<file path="src/rtl/fifo_uart_tx.sv">
`default_nettype none
// ============================================================================
// fifo_uart_tx : drains a synchronous FIFO, serialising each word as UART.
// Even parity bit is added when FIFO_UART_TX_PARITY_EN is defined.
// Revision: 1.0
// ============================================================================
module fifo_uart_tx #(
  parameter int DATA_W       = 8,
  parameter int CLKS_PER_BIT = 4,
  parameter int STOP_BITS    = 1
) (
  input  logic              clk,
  input  logic              rst,
  input  logic              tx_en,
  input  logic              fifo_empty,
  input  logic [DATA_W-1:0] fifo_dout,
  output logic              fifo_rd,
  output logic              tx,
  output logic              busy,
  output logic              frame_done
);

  localparam int CW = $clog2(CLKS_PER_BIT);
  localparam int IW = (DATA_W > 1) ? $clog2(DATA_W) : 1;
  localparam logic [CW-1:0] C_BIT_LAST  = CW'(CLKS_PER_BIT - 1);
  localparam logic [IW-1:0] C_IDX_LAST  = IW'(DATA_W - 1);
  localparam logic          C_STOP_LAST = (STOP_BITS == 2);

  typedef enum logic [2:0] {
    S_IDLE   = 3'd0,
    S_REQ    = 3'd1,
    S_LOAD   = 3'd2,
    S_START  = 3'd3,
    S_DATA   = 3'd4,
    S_PARITY = 3'd5,
    S_STOP   = 3'd6
  } state_t;

  state_t            state;
  logic [DATA_W-1:0] shreg;
  logic [CW-1:0]     bit_cnt;
  logic [IW-1:0]     idx;
  logic              stop_idx;
`ifdef FIFO_UART_TX_PARITY_EN
  logic              par_bit;
`endif

  wire bit_end = (bit_cnt == C_BIT_LAST);

  always_ff @(posedge clk) begin
    if (rst) begin
      state      <= S_IDLE;
      tx         <= 1'b1;
      fifo_rd    <= 1'b0;
      busy       <= 1'b0;
      frame_done <= 1'b0;
      shreg      <= '0;
      bit_cnt    <= '0;
      idx        <= '0;
      stop_idx   <= 1'b0;
`ifdef FIFO_UART_TX_PARITY_EN
      par_bit    <= 1'b0;
`endif
    end else begin
      fifo_rd    <= 1'b0;
      frame_done <= 1'b0;
      case (state)
        S_IDLE: begin
          if (tx_en && !fifo_empty) begin
            state   <= S_REQ;
            fifo_rd <= 1'b1;
            busy    <= 1'b1;
          end
        end
        S_REQ: state <= S_LOAD;
        // FIFO output is registered, so the popped word is valid here
        S_LOAD: begin
          shreg   <= fifo_dout;
`ifdef FIFO_UART_TX_PARITY_EN
          par_bit <= ^fifo_dout;
`endif
          tx      <= 1'b0;
          bit_cnt <= '0;
          state   <= S_START;
        end
        S_START: begin
          if (bit_end) begin
            bit_cnt <= '0;
            tx      <= shreg[0];
            shreg   <= shreg >> 1;
            idx     <= '0;
            state   <= S_DATA;
          end else begin
            bit_cnt <= bit_cnt + 1'b1;
          end
        end
        S_DATA: begin
          if (bit_end) begin
            bit_cnt <= '0;
            if (idx == C_IDX_LAST) begin
`ifdef FIFO_UART_TX_PARITY_EN
              tx       <= par_bit;
              state    <= S_PARITY;
`else
              tx       <= 1'b1;
              stop_idx <= 1'b0;
              state    <= S_STOP;
`endif
            end else begin
              tx    <= shreg[0];
              shreg <= shreg >> 1;
              idx   <= idx + 1'b1;
            end
          end else begin
            bit_cnt <= bit_cnt + 1'b1;
          end
        end
`ifdef FIFO_UART_TX_PARITY_EN
        S_PARITY: begin
          if (bit_end) begin
            bit_cnt  <= '0;
            tx       <= 1'b1;
            stop_idx <= 1'b0;
            state    <= S_STOP;
          end else begin
            bit_cnt <= bit_cnt + 1'b1;
          end
        end
`endif
        S_STOP: begin
          if (bit_end) begin
            bit_cnt <= '0;
            if (stop_idx == C_STOP_LAST) begin
              state      <= S_IDLE;
              busy       <= 1'b0;
              frame_done <= 1'b1;
            end else begin
              stop_idx <= 1'b1;
            end
          end else begin
            bit_cnt <= bit_cnt + 1'b1;
          end
        end
        default: state <= S_IDLE;
      endcase
    end
  end

endmodule
`default_nettype wire
</file>
<file path="config.mk">
export PLATFORM = ihp-sg13g2
export DESIGN_NAME = fifo_uart_tx
export DESIGN_NICKNAME = d
export VERILOG_FILES = /design/src/rtl/fifo_uart_tx.sv
export SDC_FILE = /design/constraint.sdc
export NUM_CORES = 1
export LEC_CHECK = 0
export BUFFER_PORTS_ARGS = -buffer_cell sg13g2_buf_2
export CAP_MARGIN = 20
export CORE_MARGIN = 18
export CORE_UTILIZATION = 53
export CTS_CLUSTER_DIAMETER = 120
export DETAILED_ROUTE_END_ITERATION = 6
export PLACE_DENSITY = 0.77
export SLEW_MARGIN = 10
export SYNTH_ARGS = -nofsm -noshare
export SYNTH_HDL_FRONTEND = slang
export SYNTH_SLANG_ARGS = --single-unit
</file>
<file path="constraint.sdc">
create_clock -name clk -period 0.98 [get_ports clk]
set_input_delay 0.098 -clock clk [delete_from_list [all_inputs] [get_ports clk]]
set_output_delay 0.098 -clock clk [all_outputs]
set_load 0.01 [all_outputs]
</file>
==> impl_metrics.ini, run 1 <==
[routing]
drcViolationCount = 0
wl_metal4_um = 144
wl_per_cell_um = 19.9
wl_metal3_mm = 1.82
dr.first_iter.drc_count = 77
firstDrtPassIters = 4
drt-total-wl_mm = 4.54
ant_nets = 0
via_per_inst = 5.55
wl_metal2_mm = 2.57
top_layer_used = Metal4
dr_total_vias = 1265

[logic_synthesis]
mappedNetlistArea_mm2 = 0.00256
synth_top_area_share = 0.382
synth_cell_types = 24
synth_seq_cells = 20
postSynthAreaPerCell_um2 = 15.0
yosysWarnings = 1
synthCells = 171
synth_top_cell_by_area = dfrbpq_1
synth_area_leaders = dfrbpq_1 38%, mux2_1 18%, a21oi_1 6.4%
seq_area_frac_synth = 0.382

[power_and_ir_drop]
ir_worst_vdd_v = 0.00376
power.density_mw_per_mm2 = 546
p_leak_nw = 113

[finish]
synthToLayoutAreaGrowth_pct = 20.7
drive_above_1_share = 0.215
multi_input_area_mm2 = 0.00145
final_common_cell = buf_2
antenna_cells = 0
finalInstanceArea_mm2 = 0.00309
fin_util = 0.658
seq_area_um2 = 989
final_cell_mix = 28 x buf_2, 24 x mux2_1, 22 x nand2_1
nFillCells = 260
nets = 239

[worst_hold_path]
hold_path_depth = 2
min_path_type = in -> reg

[placement]
gp_congestion = 0.490
placed_area_mm2 = 0.00291
dp_hpwl_mm = 3.50
pre_cts_slack_ps = -50.1
port_buffers = 15

[worst_setup_path]
cp_cell_sequence = buf_2, a21o_1, a21o_2, mux2_1
path_class = reg -> reg
cp_num_buf_inv = 1
arrival_ps = 1060
cpPeakStageDelay_ps = 230
worst-path-stages = 4
crit_fanout = 6
end_kind = flip-flop
slowest_stage = dfrbpq_2
crit_required_ps = 1070
crit_path_start_kind = flip-flop
reg2regPathDepth = 4
critical_path.top_delay_family = compound AO/OA/AOI/OAI gates

[die]
die_area_mm2 = 0.0111
die_y_um = 106
die_w_um = 106
coreArea_mm2 = 0.00470
io_pins = 16
initial_core_util = 0.545
rows = 18
taps = 0

[cts]
cts_root_buf = buf_2
cts-htree-levels = 2
cts_tree = done
clkSinkCount = 20
clock_latency_ps = 200
clk_pin_slew_worst_paths_ps = 70
ctsHoldBuffers = 0
clock_path_buffers = 2
cts_buffers = 5

[sta]
fmax_ghz = 1.03
maxSlewHeadroom = 0.935
fin_crit_ps = 974
tightestPinTransition_ps = 162
finalHoldViolCount = 0
period_share = 0.994
drv_slew = 0
grt_setup_unrepaired = yes
worst_slack_ps = 5.95
fin_skew_ps = 7.43
tns_ps = 0
setup_viol = 0
drv_fanout = 0

[global_route]
grt_pass1_vias = 1306
grt_overflow = 0
grt_pass1_wl_mm = 7.61
antenna_found_initial = 0
grt_max_degree = 9
grt.total_usage = 0.0622

[job]
cap_violations = 0

[status]
status = complete, no violations
==> layer usage <==
layer / GRT usage / vias up
Metal5: 0 / -
Metal4: 0.00311 / 0
Metal3: 0.0914 / 29
Metal2: 0.164 / 554
Metal1: - / 682
==> cell type report <==
type,count,share of cell area
Inverter,6,0.0106
Clock buffer,8,0.0217
Timing Repair Buffer,44,0.134
Multi-Input combinational cell,130,0.467
Sequential cell,20,0.320
Tie cell,20,0.0469
==> power breakdown <==
part / internal (W) / total, W / switching [W]
combinational: 0.000112 / 0.000211 / 0.0000988
clock: 0.000136 / 0.000325 / 0.000189
sequential: 0.00113 / 0.00115 / 0.0000175
==> synth_stat cells <==
| library cell | number |
|---|---|
| nand2_1 | 22 |
| inv_1 | 6 |
| o21ai_1 | 5 |
| a21oi_1 | 18 |
| mux2_1 | 25 |
| buf_8 | 2 |
| a221oi_1 | 1 |
| a22oi_1 | 1 |
| and2_1 | 4 |
| tiehi | 1 |
| nor2_1 | 3 |
| nor3_1 | 7 |
| and3_1 | 2 |
| or2_1 | 3 |
| nor4_1 | 4 |
| buf_4 | 1 |
| xor2_1 | 1 |
| dfrbpq_1 | 20 |
| nand3_1 | 4 |
| a21o_1 | 2 |
| nor2b_1 | 10 |
| nor3_2 | 1 |
| buf_1 | 11 |
| nand2b_1 | 17 |
==> state kept, by name, indices dropped and copies added, names as in the netlist <==
signal and flops:
idx 3, fifo_rd 1, state 3, bit_cnt 2, tx 1, frame_done 1, busy 1, shreg 8
==> what timing repair did <==
action                                  4_1_cts  5_1_grt
setup buffers                                 1        3
pin swaps                                     2        5
endpoints found under the setup margin        8       13
gates resized for setup                      12       16
hold endpoints to repair                      0        0
==> final timing paths <==
kind,start,end,slack (ps)
max,state[0],shreg[5],6
min,rst,state[2],80
max reg2reg,state[0],shreg[5],6
min reg2reg,idx[2],idx[2],340
==> cells by family (layout without fill, tap and decap cells) <==
kind of cell              count (synthesis)  in the layout  share of synthesized area
AOI/OAI and AO/OA                        27             27                      0.101
xor gates and xnor gates                  1              1                    0.00566
buffers and inverters                    20             58                     0.0679
DFF                                      20             20                      0.382
muxes                                    25             25                      0.177
other                                     1             20                    0.00283
and+or+nand+nor                          77             77                      0.263
==> stage by stage <==
stage          hold slack [ps]  std cells  power (W)
5_1_grt                   69.4        228    0.00176
6_report                  84.9        228    0.00169
2_1_floorplan              232        190    0.00131
4_1_cts                   68.7        226    0.00170
3_5_place_dp               296        217    0.00137
3_3_place_gp               300        217    0.00136
Note: power is estimated with default switching activity, not from simulation.
==> run 2, diff against run 1 <==
CORE_UTILIZATION = 55   (was 53)
PLACE_DENSITY = 0.76   (was 0.77)
SLEW_MARGIN = 20   (was 10)
clock period = 0.9 ns   (was 0.98 ns; I/O delays follow)
==> run 2 against run 1 <==
Effect of this change:
- the run now ends with setup timing unresolved
- flip-flop and latch count did not move
- final cell count rose by 6.6%
- critical path depth up 2
- clock power is 8.3% higher
- setup slack got worse by 74 ps
- wire length up 9.7%
- sequential power up 9%
- clock skew increased by 1.1 ps
- design area increased by 7.7%
- critical endpoint is now shreg[4]
==> impl_metrics.ini, run 2 (synthesis results as in run 1) <==
[status]
violations = setup timing
status = finished with violations

[power_and_ir_drop]
p_total_w = 0.00188
p_leak_nw = 87.0
power.density_mw_per_mm2 = 564
ir_worst_vdd_v = 0.00473

[worst_setup_path]
end_kind = flip-flop
arrival_ps = 1050
cp_cell_sequence = nor2_2, buf_2, buf_8, mux2_1, a21oi_2, mux2_1
crit_fanout = 8
cp_num_buf_inv = 2
cpPeakStageDelay_ps = 220
slowest_stage = dfrbpq_2
crit_required_ps = 980
crit_path_start_kind = flip-flop
path_class = reg -> reg
cpMostUsedCell = mux2_1
critical_path.top_delay_family = multiplexers

[sta]
fin_skew_ps = 8.49
fmax_ghz = 1.03
worst_slack_ps = -67.8
tightestPinTransition_ps = 186
period_share = 1.08
fin_crit_ps = 968
setup_viol = 13
drv_fanout = 0
grt_setup_unrepaired = yes
tns_ps = -463
maxSlewHeadroom = 0.926
drv_slew = 0
finalHoldViolCount = 0

[routing]
ant_nets = 0
firstDrtPassIters = 4
wl_per_cell_um = 20.5
via_per_inst = 5.60
dr.first_iter.drc_count = 62
dr_total_vias = 1361
drcViolationCount = 0
drt-total-wl_mm = 4.97

[finish]
synthToLayoutAreaGrowth_pct = 29.9
largest_reg_flops = 8
final_cell_mix = 29 x buf_2, 28 x buf_1, 24 x mux2_1
drive_above_1_share = 0.247
antenna_cells = 0
final_common_cell = buf_2
top_regs = shreg x8, idx x3, state x3
regMostFlops = shreg
nets = 254
fin_cells = 243

[cts]
ctsHoldBuffers = 0
cts_tree = done
clkSinkCount = 20
cts-htree-levels = 2
clock_latency_ps = 200
cts_buffers = 5
clk_pin_slew_worst_paths_ps = 70
clock_path_buffers = 2
cts_root_buf = buf_2

[placement]
dp_cells = 227
port_buffers = 15
dp_hpwl_mm = 3.67
pre_cts_slack_ps = -92.2
gp_congestion = 0.471

[die]
rows = 17
taps = 0
initial_core_util = 0.589
die_w_um = 104
die_y_um = 104
io_pins = 16
die_area_mm2 = 0.0109
coreArea_mm2 = 0.00435

[worst_hold_path]
min_path_type = in -> reg

[global_route]
grt_pass1_wl_mm = 8.02
grt_max_degree = 9
antenna_found_initial = 0
grt.total_usage = 0.0666
grt_pass1_vias = 1308
grt_overflow = 0

[job]
cap_violations = 0
-- run 2: cell types whose count changed in the layout (fill, tap and decap cells not counted), sizes merged --
cell  before  now
buf       52   67
-- run 2: timing repair --
item	in CTS	in global routing
setup buffers	3	5
gates resized for setup	32	10
setup endpoints to repair	16	18
cloned	0	0
pin swaps	8	7
-- run 2: cell type report --
type	instances	area, um2
multi-input combinational	130	1490
fill	184	1020
sequential	20	989
timing repair buffer	59	608
tie	20	145
clock buffer	8	67.1
inverter	6	32.7
-- run 2: per-stage QoR --
step           utilization  area [um2]  hold slack (ps)
2_1_floorplan            -        2710              224
3_3_place_gp         0.690        3000              304
3_5_place_dp         0.690        3000              298
4_1_cts              0.745        3240             85.0
5_1_grt              0.766        3330             71.7
6_report             0.766        3330             98.1
-- run 2: path summary, 6_finish.rpt --
check                start  depth (start not counted)  endpoint  slack (ps)
setup / recovery  state[0]                          6  shreg[4]         -70
hold reg to reg       busy                          3      busy         390
setup reg to reg  state[0]                          6  shreg[4]         -70
hold / removal         rst                          2  state[1]         100
-- run 2: layer usage --
layer	wire, um	GRT usage	vias up
Metal4	223	0	0
Metal3	1930	0.0928	56
Metal5	0	0	-
Metal2	2820	0.186	593
Metal1	-	-	712
-- run 2: power breakdown --
part | internal, W | switching [W] | total, W
clock network | 0.000148 | 0.000204 | 0.000352
logic | 0.000151 | 0.000120 | 0.000271
registers | 0.00124 | 0.0000185 | 0.00125
total | 0.00153 | 0.000343 | 0.00188
==> run 3, diff against run 2 <==
ABC_AREA = 1   (was not set)
CORE_AREA = 18 18 81 84   (was not set)
CORE_MARGIN = not set   (was 18)
CORE_UTILIZATION = not set   (was 55)
DIE_AREA = 0 0 99 102   (was not set)
==> run 3 against run 2 <==
Effect of this change:
- the run still ends with setup timing unresolved
- critical path depth increased by 4
- wire length decreased by 17%
- total power increased by 63%
- highest routed layer unchanged
- clock-buffer cell count unchanged
- sequential share of layout area increased by 5.2 points
- combinational power increased to 4.1 times the previous value
- critical endpoint is now shreg[2]
- global-route usage decreased by 0.68 points
==> impl_metrics.ini, run 3 <==
[status]
status = finished with violations
violations = setup timing

[global_route]
grt_pass1_wl_mm = 6.64
grt_pass1_vias = 1110
grt.total_usage = 0.0598
grt_overflow = 0
grt_max_degree = 9
antenna_found_initial = 0

[cts]
cts_tree = done
cts_buffers = 5
cts_root_buf = buf_2
clkSinkCount = 20
clock_latency_ps = 200
ctsHoldBuffers = 0
clk_pin_slew_worst_paths_ps = 60
clock_path_buffers = 2
cts-htree-levels = 2

[worst_setup_path]
crit_path_start_kind = flip-flop
arrival_ps = 1160
crit_required_ps = 980
path_class = reg -> reg
crit_fanout = 7
end_kind = flip-flop
reg2regPathDepth = 10

[routing]
via_per_inst = 5.15
wl_per_cell_um = 17.2
drcViolationCount = 0
dr.first_iter.drc_count = 82
ant_nets = 0
drt-total-wl_mm = 4.11
dr_total_vias = 1225
firstDrtPassIters = 4

[sta]
whs_ps = 56.2
fin_crit_ps = 1080
fin_skew_ps = 3.89
worst_slack_ps = -177
period_share = 1.20
setup_viol = 17
drv_fanout = 0
tns_ps = -2420
tightestPinTransition_ps = 169
grt_setup_unrepaired = yes
maxSlewHeadroom = 0.933
drv_slew = 0
finalHoldViolCount = 0
fmax_ghz = 0.929

[logic_synthesis]
synthTopCellsByCount = 37 x nand2_1, 20 x dfrbpq_1, 18 x a21oi_1, 18 x inv_1, 18 x nor2b_1
mappedNetlistArea_mm2 = 0.00210
synth.most_common_cell = nand2_1
synth_seq_cells = 20
synth_area_leaders = dfrbpq_1 47%, nand2_1 13%, a21oi_1 7.8%
synth_cell_types = 21
synthCells = 155
seq_area_frac_synth = 0.468
synth_top_area_share = 0.468
postSynthAreaPerCell_um2 = 13.5
yosysWarnings = 1
yosys_most_used_dff = dfrbpq_1
synth_top_cell_by_area = dfrbpq_1

[power_and_ir_drop]
power.density_mw_per_mm2 = 1090
pwr-share-clk = 0.114
p_leak_nw = 84.2
ir_worst_vdd_v = 0.0152
combPwrFrac = 0.363
p_int_w = 0.00216
sequentialPowerShare = 0.523
switching_power_w = 0.000903
p_total_w = 0.00306
p_sw_frac = 0.295

[job]
cap_violations = 0

[finish]
nets = 249
final_cell_mix = 39 x buf_1, 33 x nand2_1, 25 x buf_2
regMostFlops = shreg
top_regs = shreg x8, idx x3, state x3
drive_above_1_share = 0.265
largest_reg_flops = 8
final_common_cell = buf_1
fin_cells = 238
synthToLayoutAreaGrowth_pct = 34.6
antenna_cells = 0

[die]
coreArea_mm2 = 0.00401
die_y_um = 102
die_w_um = 99
rows = 17
taps = 0
io_pins = 16
initial_core_util = 0.523
die_area_mm2 = 0.0101

[placement]
gp_congestion = 0.482
dp_hpwl_mm = 2.87
port_buffers = 15
dp_cells = 217

[worst_hold_path]
min_path_type = in -> reg
hold_path_depth = 2
-- run 3: final timing paths --
kind / from / endpoint / slack, ps
max: state[2] / shreg[2] / -180
min: rst / frame_done / 60
max reg2reg: state[2] / shreg[2] / -180
min reg2reg: bit_cnt[1] / bit_cnt[1] / 320
-- run 3: metal layers --
metal   routed length [um]  vias to the layer above  part of all wire  global-route usage
Metal3                1530                       40              0.37              0.0840
Metal2                2370                      547              0.58               0.163
Metal1                   -                      638                 -                   -
Metal5                   0                        -                 0                   0
Metal4                 201                        0             0.049                   0
-- run 3: metrics by stage --
stage	area [um2]	utilization	worst slack (ps)
after CTS	2710	0.677	-117
after global routing	2820	0.704	-224
after global placement	2560	0.638	-67.9
final	2820	0.704	-177
after floorplan	2240	-	-6.72
after detailed placement	2560	0.638	-163
-- run 3: logic make-up after synthesis --
kind of cell,synth area share
simple gates,0.339
compound gates,0.108
buf+inv,0.0823
flops,0.468
other cells,0.00346
-- run 3: timing repair --
item,in CTS,in global routing
pin swaps,8,10
resized for setup,12,13
setup buffers,7,6
endpoints found under the setup margin,17,18
-- run 3: critical path, cell delays in order (launching register included) --
cell and delay [ps]:
dfrbpq_2 210, inv_4 30, nand3_1 150, nand2_2 80
buf_8 90, nand2_2 50, nand2_2 40, nand2_2 120
nand2_1 70, nand2_1 50, nor2b_1 50
-- run 3: area by class of cell --
type / instances / area [um2]
repair buffers: 58 / 481
inverters: 22 / 140
clock buffers: 8 / 67.1
fillers: 222 / 1190
tie cells: 20 / 145
multi-input cells: 110 / 1000
flip-flops and latches: 20 / 985
-- run 3: power groups by stage --
stage	logic [W]	clock network (W)	registers, W
finish	0.00111	0.000349	0.00160
global route	0.00124	0.000402	0.00161
CTS	0.000942	0.000361	0.00160
detailed placement	0.000865	0	0.00163
global placement	0.000840	0	0.00162
floorplan	0.000592	0	0.00161
